### src/rtl/alu_share_arb_pkg.sv
// Shared definitions for the two-requester shared ALU: data width,
// opcode encodings and the controller state enumeration.
package alu_share_arb_pkg;

  localparam int DATA_W = 32;

  localparam logic [3:0] OP_ROL = 4'd0;
  localparam logic [3:0] OP_ROR = 4'd1;
  localparam logic [3:0] OP_MAX = 4'd2;
  localparam logic [3:0] OP_MIN = 4'd3;
  localparam logic [3:0] OP_ADD = 4'd4;
  localparam logic [3:0] OP_MUL = 4'd5;

  typedef enum logic [1:0] {
    ST_IDLE = 2'd0,
    ST_EXEC = 2'd1,
    ST_MULW = 2'd2,
    ST_RESP = 2'd3
  } state_t;

endpackage

### src/rtl/alu_share_arb_alu_core.sv
// Purely combinational ALU datapath shared by both requesters.
// Opcodes outside ROL..MUL yield a zero result with the illegal flag set.
module alu_core
  import alu_share_arb_pkg::*;
(
  input  logic [3:0]        op_i,
  input  logic [DATA_W-1:0] a_i,
  input  logic [DATA_W-1:0] b_i,
  input  logic [4:0]        shift_i,
  output logic [DATA_W-1:0] result_o,
  output logic              carry_o,
  output logic              illegal_o
);

  logic [DATA_W-1:0] rol_s;
  logic [DATA_W-1:0] ror_s;
  logic [DATA_W:0]   sum_s;
  logic [5:0]        inv_shift_s;

  // A 32-bit shift of a 32-bit value yields zero, so shift 0 leaves a unchanged.
  assign inv_shift_s = 6'd32 - {1'b0, shift_i};
  assign rol_s       = (a_i << shift_i) | (a_i >> inv_shift_s);
  assign ror_s       = (a_i >> shift_i) | (a_i << inv_shift_s);
  assign sum_s       = {1'b0, a_i} + {1'b0, b_i};

  // Opcode decode and result selection.
  always_comb begin
    result_o  = '0;
    carry_o   = 1'b0;
    illegal_o = 1'b0;
    case (op_i)
      OP_ROL: result_o = rol_s;
      OP_ROR: result_o = ror_s;
      OP_MAX: result_o = (a_i >= b_i) ? a_i : b_i;
      OP_MIN: result_o = (a_i <= b_i) ? a_i : b_i;
      OP_ADD: begin
        result_o = sum_s[DATA_W-1:0];
        carry_o  = sum_s[DATA_W];
      end
      OP_MUL: result_o = a_i * b_i;
      default: illegal_o = 1'b1;
    endcase
  end

endmodule

### src/rtl/alu_share_arb.sv
// Two-requester round-robin front end and controller for a shared ALU.
// One operation is in flight at a time; the response is held until taken.
module alu_share_arb
  import alu_share_arb_pkg::*;
#(
  parameter int MUL_LAT = 2
) (
  input  logic              clk,
  input  logic              rst,
  input  logic              req0_valid,
  output logic              req0_ready,
  input  logic [3:0]        req0_opcode,
  input  logic [DATA_W-1:0] req0_a,
  input  logic [DATA_W-1:0] req0_b,
  input  logic [4:0]        req0_shift,
  input  logic              req1_valid,
  output logic              req1_ready,
  input  logic [3:0]        req1_opcode,
  input  logic [DATA_W-1:0] req1_a,
  input  logic [DATA_W-1:0] req1_b,
  input  logic [4:0]        req1_shift,
  output logic              rsp_valid,
  input  logic              rsp_ready,
  output logic              rsp_id,
  output logic [DATA_W-1:0] rsp_result,
  output logic              rsp_carry,
  output logic              rsp_illegal,
  output logic              busy
);

  localparam logic [3:0] MUL_WAIT = 4'(MUL_LAT - 1);

  state_t            state_q;
  logic              ptr_q;        // requester favoured on a tie
  logic [3:0]        op_q;
  logic [DATA_W-1:0] a_q;
  logic [DATA_W-1:0] b_q;
  logic [4:0]        shift_q;
  logic              id_q;
  logic [3:0]        cnt_q;
  logic              rsp_valid_q;
  logic              rsp_id_q;
  logic [DATA_W-1:0] rsp_result_q;
  logic              rsp_carry_q;
  logic              rsp_illegal_q;
  logic              busy_q;

  logic              grant0_d;
  logic              grant1_d;
  logic [3:0]        op_sel_d;
  logic [DATA_W-1:0] alu_result_s;
  logic              alu_carry_s;
  logic              alu_illegal_s;

  // Round-robin grant: only in IDLE and out of reset; a tie goes to ptr_q.
  always_comb begin
    grant0_d = 1'b0;
    grant1_d = 1'b0;
    if (!rst && (state_q == ST_IDLE)) begin
      grant0_d = req0_valid && (!req1_valid || !ptr_q);
      grant1_d = req1_valid && (!req0_valid ||  ptr_q);
    end else begin
      grant0_d = 1'b0;
      grant1_d = 1'b0;
    end
  end

  assign op_sel_d   = grant1_d ? req1_opcode : req0_opcode;
  assign req0_ready = grant0_d;
  assign req1_ready = grant1_d;

  alu_core u_alu_core (
    .op_i      (op_q),
    .a_i       (a_q),
    .b_i       (b_q),
    .shift_i   (shift_q),
    .result_o  (alu_result_s),
    .carry_o   (alu_carry_s),
    .illegal_o (alu_illegal_s)
  );

  // Controller FSM: capture on accept, optional multiply wait, compute, hold response.
  always_ff @(posedge clk) begin
    if (rst) begin
      state_q       <= ST_IDLE;
      ptr_q         <= 1'b0;
      op_q          <= 4'd0;
      a_q           <= '0;
      b_q           <= '0;
      shift_q       <= 5'd0;
      id_q          <= 1'b0;
      cnt_q         <= 4'd0;
      rsp_valid_q   <= 1'b0;
      rsp_id_q      <= 1'b0;
      rsp_result_q  <= '0;
      rsp_carry_q   <= 1'b0;
      rsp_illegal_q <= 1'b0;
      busy_q        <= 1'b0;
    end else begin
      case (state_q)
        ST_IDLE: begin
          if (grant0_d || grant1_d) begin
            op_q    <= op_sel_d;
            a_q     <= grant1_d ? req1_a     : req0_a;
            b_q     <= grant1_d ? req1_b     : req0_b;
            shift_q <= grant1_d ? req1_shift : req0_shift;
            id_q    <= grant1_d;
            ptr_q   <= !grant1_d;
            busy_q  <= 1'b1;
            if ((op_sel_d == OP_MUL) && (MUL_LAT > 1)) begin
              cnt_q   <= MUL_WAIT;
              state_q <= ST_MULW;
            end else begin
              state_q <= ST_EXEC;
            end
          end
        end
        ST_MULW: begin
          if (cnt_q <= 4'd1) begin
            cnt_q   <= 4'd0;
            state_q <= ST_EXEC;
          end else begin
            cnt_q   <= cnt_q - 4'd1;
          end
        end
        ST_EXEC: begin
          rsp_result_q  <= alu_result_s;
          rsp_carry_q   <= alu_carry_s;
          rsp_illegal_q <= alu_illegal_s;
          rsp_id_q      <= id_q;
          rsp_valid_q   <= 1'b1;
          state_q       <= ST_RESP;
        end
        ST_RESP: begin
          if (rsp_ready) begin
            rsp_valid_q <= 1'b0;
            busy_q      <= 1'b0;
            state_q     <= ST_IDLE;
          end
        end
        default: begin
          rsp_valid_q <= 1'b0;
          busy_q      <= 1'b0;
          cnt_q       <= 4'd0;
          state_q     <= ST_IDLE;
        end
      endcase
    end
  end

  assign rsp_valid   = rsp_valid_q;
  assign rsp_id      = rsp_id_q;
  assign rsp_result  = rsp_result_q;
  assign rsp_carry   = rsp_carry_q;
  assign rsp_illegal = rsp_illegal_q;
  assign busy        = busy_q;

endmodule
### config.mk
export PLATFORM = asap7
export DESIGN_NAME = alu_share_arb
export DESIGN_NICKNAME = d
export VERILOG_FILES = /design/src/rtl/alu_share_arb_pkg.sv /design/src/rtl/alu_share_arb_alu_core.sv /design/src/rtl/alu_share_arb.sv
export SDC_FILE = /design/constraint.sdc
export NUM_CORES = 2
export LEC_CHECK = 0
export BUFFER_PORTS_ARGS = -buffer_cell BUFx2_ASAP7_75t_R
export CAP_MARGIN = 0
export CORE_MARGIN = 1
export CORE_UTILIZATION = 35
export CORNER = TC
export CTS_BUF_LIST = BUFx8_ASAP7_75t_R
export DETAILED_ROUTE_END_ITERATION = 6
export GPL_ROUTABILITY_DRIVEN = 0
export SYNTH_ARGS = -nofsm -noshare
export SYNTH_HDL_FRONTEND = slang
export SYNTH_SLANG_ARGS = --single-unit
### constraint.sdc
# times in ps, capacitances in fF
create_clock -name clk -period 1080 [get_ports clk]
set_clock_uncertainty 5 [all_clocks]
set_input_delay 216 -clock clk [delete_from_list [all_inputs] [get_ports clk]]
set_output_delay 216 -clock clk [all_outputs]
set_load 5 [all_outputs]
# Word level (Yosys, flattened, before mapping)
# Index checks and enable logic that the tools add are counted.
totals:
  ff_bits: 118
  latch_bits: 0
  mem_bits_rw: 0
  rom_bits: 0
  output_inout_bits: 39
  word_cells: 86
  n_memories: 0
op_classes:
  n_addsub: 3
  n_mul: 1
  n_div: 0
  magnitude_cmp: 3
  eq_ne: 13
  shifts: 4
  n_mux: 24
  bitwise_logic: 2
  reduce_logical: 22
ops:
  columns: ["op", "n"]
  rows:
  - ["one-hot mux 32 bit (6 select lines)", 1]
  - ["two-way mux 32 bit", 4]
  - ["OR 32 bit", 2]
  - ["adder 32 x 32 -> 33 bit", 1]
  - [">= comparator 32 bit", 1]
  - ["less-or-equal comparator 32 bit", 1]
  - ["multiplier 32 x 32 -> 32 bit", 1]
  - ["left shift 32 x 5 -> 32 bit", 1]
  - ["left shift 32 x 6 -> 32 bit", 1]
  - ["right shift 32 x 5 -> 32 bit", 1]
  - ["right shift 32 x 6 -> 32 bit", 1]
  - ["two-way mux 4 bit", 4]
  - ["equality test 4 x 3 -> 1 bit, second input constant", 3]
  - ["AND reduction 3 bit", 3]
  - ["equality test 4 x 2 -> 1 bit, second input constant", 2]
  - ["two-way mux 2 bit", 4]
  - ["one-hot mux 2 bit (4 select lines)", 1]
  - ["one-hot mux 4 bit (2 select lines)", 1]
  - ["two-way mux 1 bit", 6]
  - ["nonzero test 2 bit", 3]
  - ["OR reduction 6 bit", 1]
  - ["subtractor 6 x 5 -> 6 bit, first input constant", 1]
  - ["zero test 1 bit", 5]
  - ["two-way mux 5 bit", 1]
  - ["other kinds (13)", 22]

# Depth between registers and ports, before layout
logic_depth:
  word_depth: 9
  ltp_mapped: 34

# Hierarchy
# From an unflattened synthesis, not the netlist that was laid out.
hier_totals:
  cells_unflattened: 4499
  area_unflattened_um2: 470.467
by_module_without_submodules:
  columns: ["module", "instances", "cells_each", "area_per_inst_um2", "seq_area_each_um2"]
  rows:
  - ["alu_core", 1, 3830, 389.330, 0.000]
  - ["alu_share_arb", 1, 669, 81.138, 34.409]

# Worst setup path after synthesis
# OpenSTA, ideal clock, no wires.
synth_timing:
  path_kind: "register to register"
  startpoint: "register a_q[1]"
  endpoint: "register rsp_result_q[28] (netlist: rsp_result[28])"
  setup_ps: 6.8
  arrival_ps: 1183.8
  required_ps: 1068.2
  slack_ps: -115.6
  stages_incl_launch_ff: 35
  n_path_buf: 5
  synth_period_minus_slack_ps: 1195.6
  cell_sequence: "DFFHQNx1 > BUFx2 > BUFx2 > BUFx2 > BUFx2 > BUFx2 > OR2x2 > FAx1 > FAx1 > INVx1 > FAx1 > INVx1 > OA21x2 > OAI22x1 > AO32x1 > XOR2x2 > XNOR2x2 > XNOR2x2 > OA22x2 > FAx1 > FAx1 > INVx1 > FAx1 > MAJx2 > OA21x2 > OR4x1 > AO221x1 > OA21x2 > OA21x2 > MAJx2 > OA21x2 > XNOR2x1 > AND2x2 > OR5x1 > OA211x2"
synth_between:
  elab_chain_cells: 3
  word_cells_on_any_way: 13
  cone_classes: "add/sub (1); mul (1); order compare (2); shift (4); mux (3); bitwise (2)"
synth_rtl:
  columns: ["element", "line_no", "text"]
  rows:
  - ["start: declaration", "alu_share_arb.sv:36", "logic [DATA_W-1:0] a_q;"]
  - ["start signal: assignment", "alu_share_arb.sv:104", "a_q <= grant1_d ? req1_a : req0_a;"]
  - ["branches (longest 2 deep; another with multiplier 32 x 32 -> 32 bit)", null, null]
  - ["one-hot mux 32 bit (6 select lines) *", "alu_share_arb_alu_core.sv:31", "case (op_i)"]
  - ["end signal: assignment", "alu_share_arb.sv:127", "rsp_result_q <= alu_result_s;"]
  - ["end: declaration", "alu_share_arb.sv:43", "logic [DATA_W-1:0] rsp_result_q;"]
# Mark *: on every way between the ends.
# A chain may end at the register's enable or synchronous reset.

# Worst setup path after layout
layout_timing:
  startpoint: "register a_q[4]"
  endpoint: "register rsp_result_q[27] (netlist: rsp_result[27])"
# The elaborated chain is that of the path after synthesis.

==> results by group <==
Status
  – Status: finished clean

Clocking
  – CTS Sinks: 118
  – Clk pin slew, worst setup/hold paths: 22 ps
  – Max clock buf depth: 2
  – Hold buffer count at CTS: 0
  – Worst-Skew Late Latency: 77 ps
  – CTS Root Cell: BUFx8
  – H-tree depth: 4
  – Num CTS Buffers: 17
  – CTS tree: built

Critical path
  – Slowest stage cell, crit path: DFFHQNx2
  – R2r setup slk: 28 ps
  – Peak fanout along the critical path: 12
  – Crit path max-delay family: adder cells
  – Arr. time, crit path: 1111 ps
  – Bufs and invs on worst path: 5
  – WS Path Type: reg2reg
  – Worst path most repeated cell: FAx1
  – Largest stage delay on the critical path: 78 ps
  – Setup crit start kind: flip-flop
  – Critical Path Sink Type: flip-flop
  – Critical Path RT: 1138 ps

Power and ir drop
  – Clock share of power: 8.4%
  – Psw: 858 uW
  – Pwr dens: 3470 mW/mm^2
  – Switching power share of the total: 51.2%
  – Pint: 818 uW
  – Sequential Power Share: 12.7%
  – Worst vdd ir: 1.78 mV
  – Combinational Power Share: 78.9%
  – Leak: 0.489 uW

STA
  – Fin crit period: 1052 ps
  – Final WS setup: 27.7 ps
  – Final hold violation count: 0
  – Worst-margin pin slew: 275 ps
  – Setup violations, final: 0
  – Highest Clock Rate: 950 MHz
  – Period utilization: 97.4%
  – RSZ-0062 raised after global routing: yes
  – Slew HR: 14.0%
  – Max Slew Vio Count: 0
  – Min Hold Slack: 57.0 ps

Floorplanning
  – Die W: 38.0 microns
  – I/O pin total: 190
  – Site Rows: 132
  – Starting Density: 35.4%
  – Die area: 0.00144 sq mm
  – Chip height: 38.0 microns
  – Core area: 0.00128 sq mm

Layout
  – Multi-input logic area: 360 sq um
  – Most frequent cells in the layout: INVx1 (799), NOR2x1 (530), FAx1 (402)
  – Final-stage net count: 4929
  – Most common cell after layout, fill and taps aside: INVx1
  – Share of layout cells above drive strength 1: 38.7%
  – Antenna Cells: 0
  – Filler cell count: 6474
  – Sequential Area: 34.8 sq um
  – Syn-to-layout area delta: 6.73%
  – Final cell count without fillers: 4720
  – Final Cell Area: 484 sq um

Drt
  – Initial drt markers: 1089
  – Routed wl M3: 7160 microns
  – Antenna Nets Post-Route: 0
  – First-pass DRT Iterations: 7
  – WL M4: 2590 microns
  – Residual DRC count: 0
  – Routed wire length: 15200 microns
  – Wl on M2: 5110 microns
  – Vias: 38715
  – WL per Instance: 3.22 microns
  – Via-per-instance ratio: 8.20

Synthesis
  – Yosys reg bits: 118
  – Post-synth top area share: 18.1%
  – Ys flop type: DFFHQNx1
  – Yosys warns: 1
  – Top post-synthesis cells by area: FAx1 (18%), NOR2x1 (11%), INVx1 (7.8%), DFFHQNx1 (7.6%), OA211x2 (6.9%)
  – FFs w/ async S/R, synth: 0%
  – Post-synth top area cell: FAx1
  – Register area share after synthesis: 7.59%
  – Avg Synthesized Cell Area: 0.106 sq um
  – Cells after Synth: 4279
  – Distinct cells, synth: 44
  – Mapped Area: 453 sq um
  – Synthesized Nets: 4832

Global routing
  – Largest net degree at the start of global routing: 110
  – First-pass GRT wire length: 21400 microns
  – GRT Total Usage: 12.3%
  – Total gr overflow: 0
  – Vias in the first global route: 33479

Placement
  – Pre-CTS worst setup slack: -9.82 ps
  – # port buffers: 189
  – HPWL Detailed: 11900 microns
  – Placed inst area: 467 sq um
  – Placed cells: 4607

Worst hold path
  – Tightest Hold Check Type: reg2reg

Flow run
  – Max_cap viols: 0
==> worst register-to-register path, stage by stage, from the launching register on <==
cell and delay, ps:
DFFHQNx2 78, BUFx3 44, OR2x2 38, FAx1 61, FAx1 76, OR3x1 39, INVx1 16, FAx1 52
BUFx3 25, XNOR2x2 37, XOR2x2 36, FAx1 40, INVx1 17, FAx1 65, BUFx3 30, XNOR2x2 41
AOI211x1 26, AOI21x1 27, OA31x2 33, OR3x1 34, OA21x2 30, MAJx2 29, MAJx2 34, XNOR2x2 31
AND2x2 19, OR5x1 43, OA211x2 37
==> routing by layer <==
layer | up-vias | share of wire (%) | GRT usage [%]
M1 | 12999 | - | -
M2 | 21802 | 34 | 28.0
M3 | 3564 | 47 | 24.1
M4 | 328 | 17 | 6.11
M5 | 22 | 2.1 | 1.83
M6 | 0 | 0.22 | 0.214
M7 | - | 0 | 0
==> area by class of cell <==
class	count	area share (%)
timing repair buffer	420	7.74
inverter	804	7.29
clock buffer	17	0.615
multi-input combinational	3015	74.3
sequential	118	7.20
tap	331	2.00
clock inverter	15	0.823
==> registers in the layout, indices dropped and copies added, names as in the netlist, 2 cells and up <==
signal / count
op_q: 4
cnt_q: 4
shift_q: 5
b_q: 32
a_q: 32
state_q: 2
rsp_result: 32
==> worst paths after layout <==
check	end	cells after the start	from
worst min register to register	cnt_q[3]$_SDFFE_PP0P_	2	cnt_q[3]$_SDFFE_PP0P_
worst max-delay path	rsp_result[27]$_SDFFE_PP0P_	26	a_q[4]$_SDFFE_PP0P_
worst min-delay path	cnt_q[3]$_SDFFE_PP0P_	2	cnt_q[3]$_SDFFE_PP0P_
worst max register to register	rsp_result[27]$_SDFFE_PP0P_	26	a_q[4]$_SDFFE_PP0P_
==> power groups by stage <==
stage / Clock, uW / Sequential (uW) / Combinational (uW)
after floorplan: 0 / 190 / 1090
after global placement: 0 / 219 / 1260
after detailed placement: 0 / 219 / 1260
after CTS: 140 / 214 / 1270
after global routing: 146 / 215 / 1360
final: 140 / 213 / 1320
==> synthesized netlist by cell type, types with 66 or more instances <==
library cell  instances
OA21x2              194
FAx1                402
OR2x2               155
XOR2x2               88
OR3x1               107
AO22x1               71
DFFHQNx1            118
INVx1               803
OA211x2             270
NOR2x1              546
BUFx2               327
AND3x1               66
NAND2x1             170
XNOR2x2             181
AND2x2              213
AO21x1              252
==> per-stage QoR <==
step / utilization [%] / total power [uW] / setup TNS [ps]
finish: 37.8 / 1680 / 0
CTS: 37.1 / 1630 / -2.23
global placement: 36.5 / 1480 / -5.46
detailed placement: 36.5 / 1480 / -16.9
global route: 37.8 / 1720 / -23.2
floorplan: - / 1280 / 0
==> what timing repair did <==
action / in CTS / in global routing
gates resized for setup: 1 / 61
pin swaps: 10 / 119
hold endpoints to repair: 0 / 0
setup buffers: 8 / 69
endpoints found under the setup margin: 3 / 7
cloned: 0 / 4
==> kinds of logic after synthesis <==
family | count (synthesis) | share of synthesized area (%)
DFF | 118 | 7.59
and+or+nand+nor | 1320 | 25.8
buffers and inverters | 1146 | 13.4
xor gates and xnor gates | 271 | 9.60
AOI/OAI and AO/OA | 962 | 23.8
adders and majority gates | 462 | 19.8
Note: power is estimated with default switching activity, not from simulation.
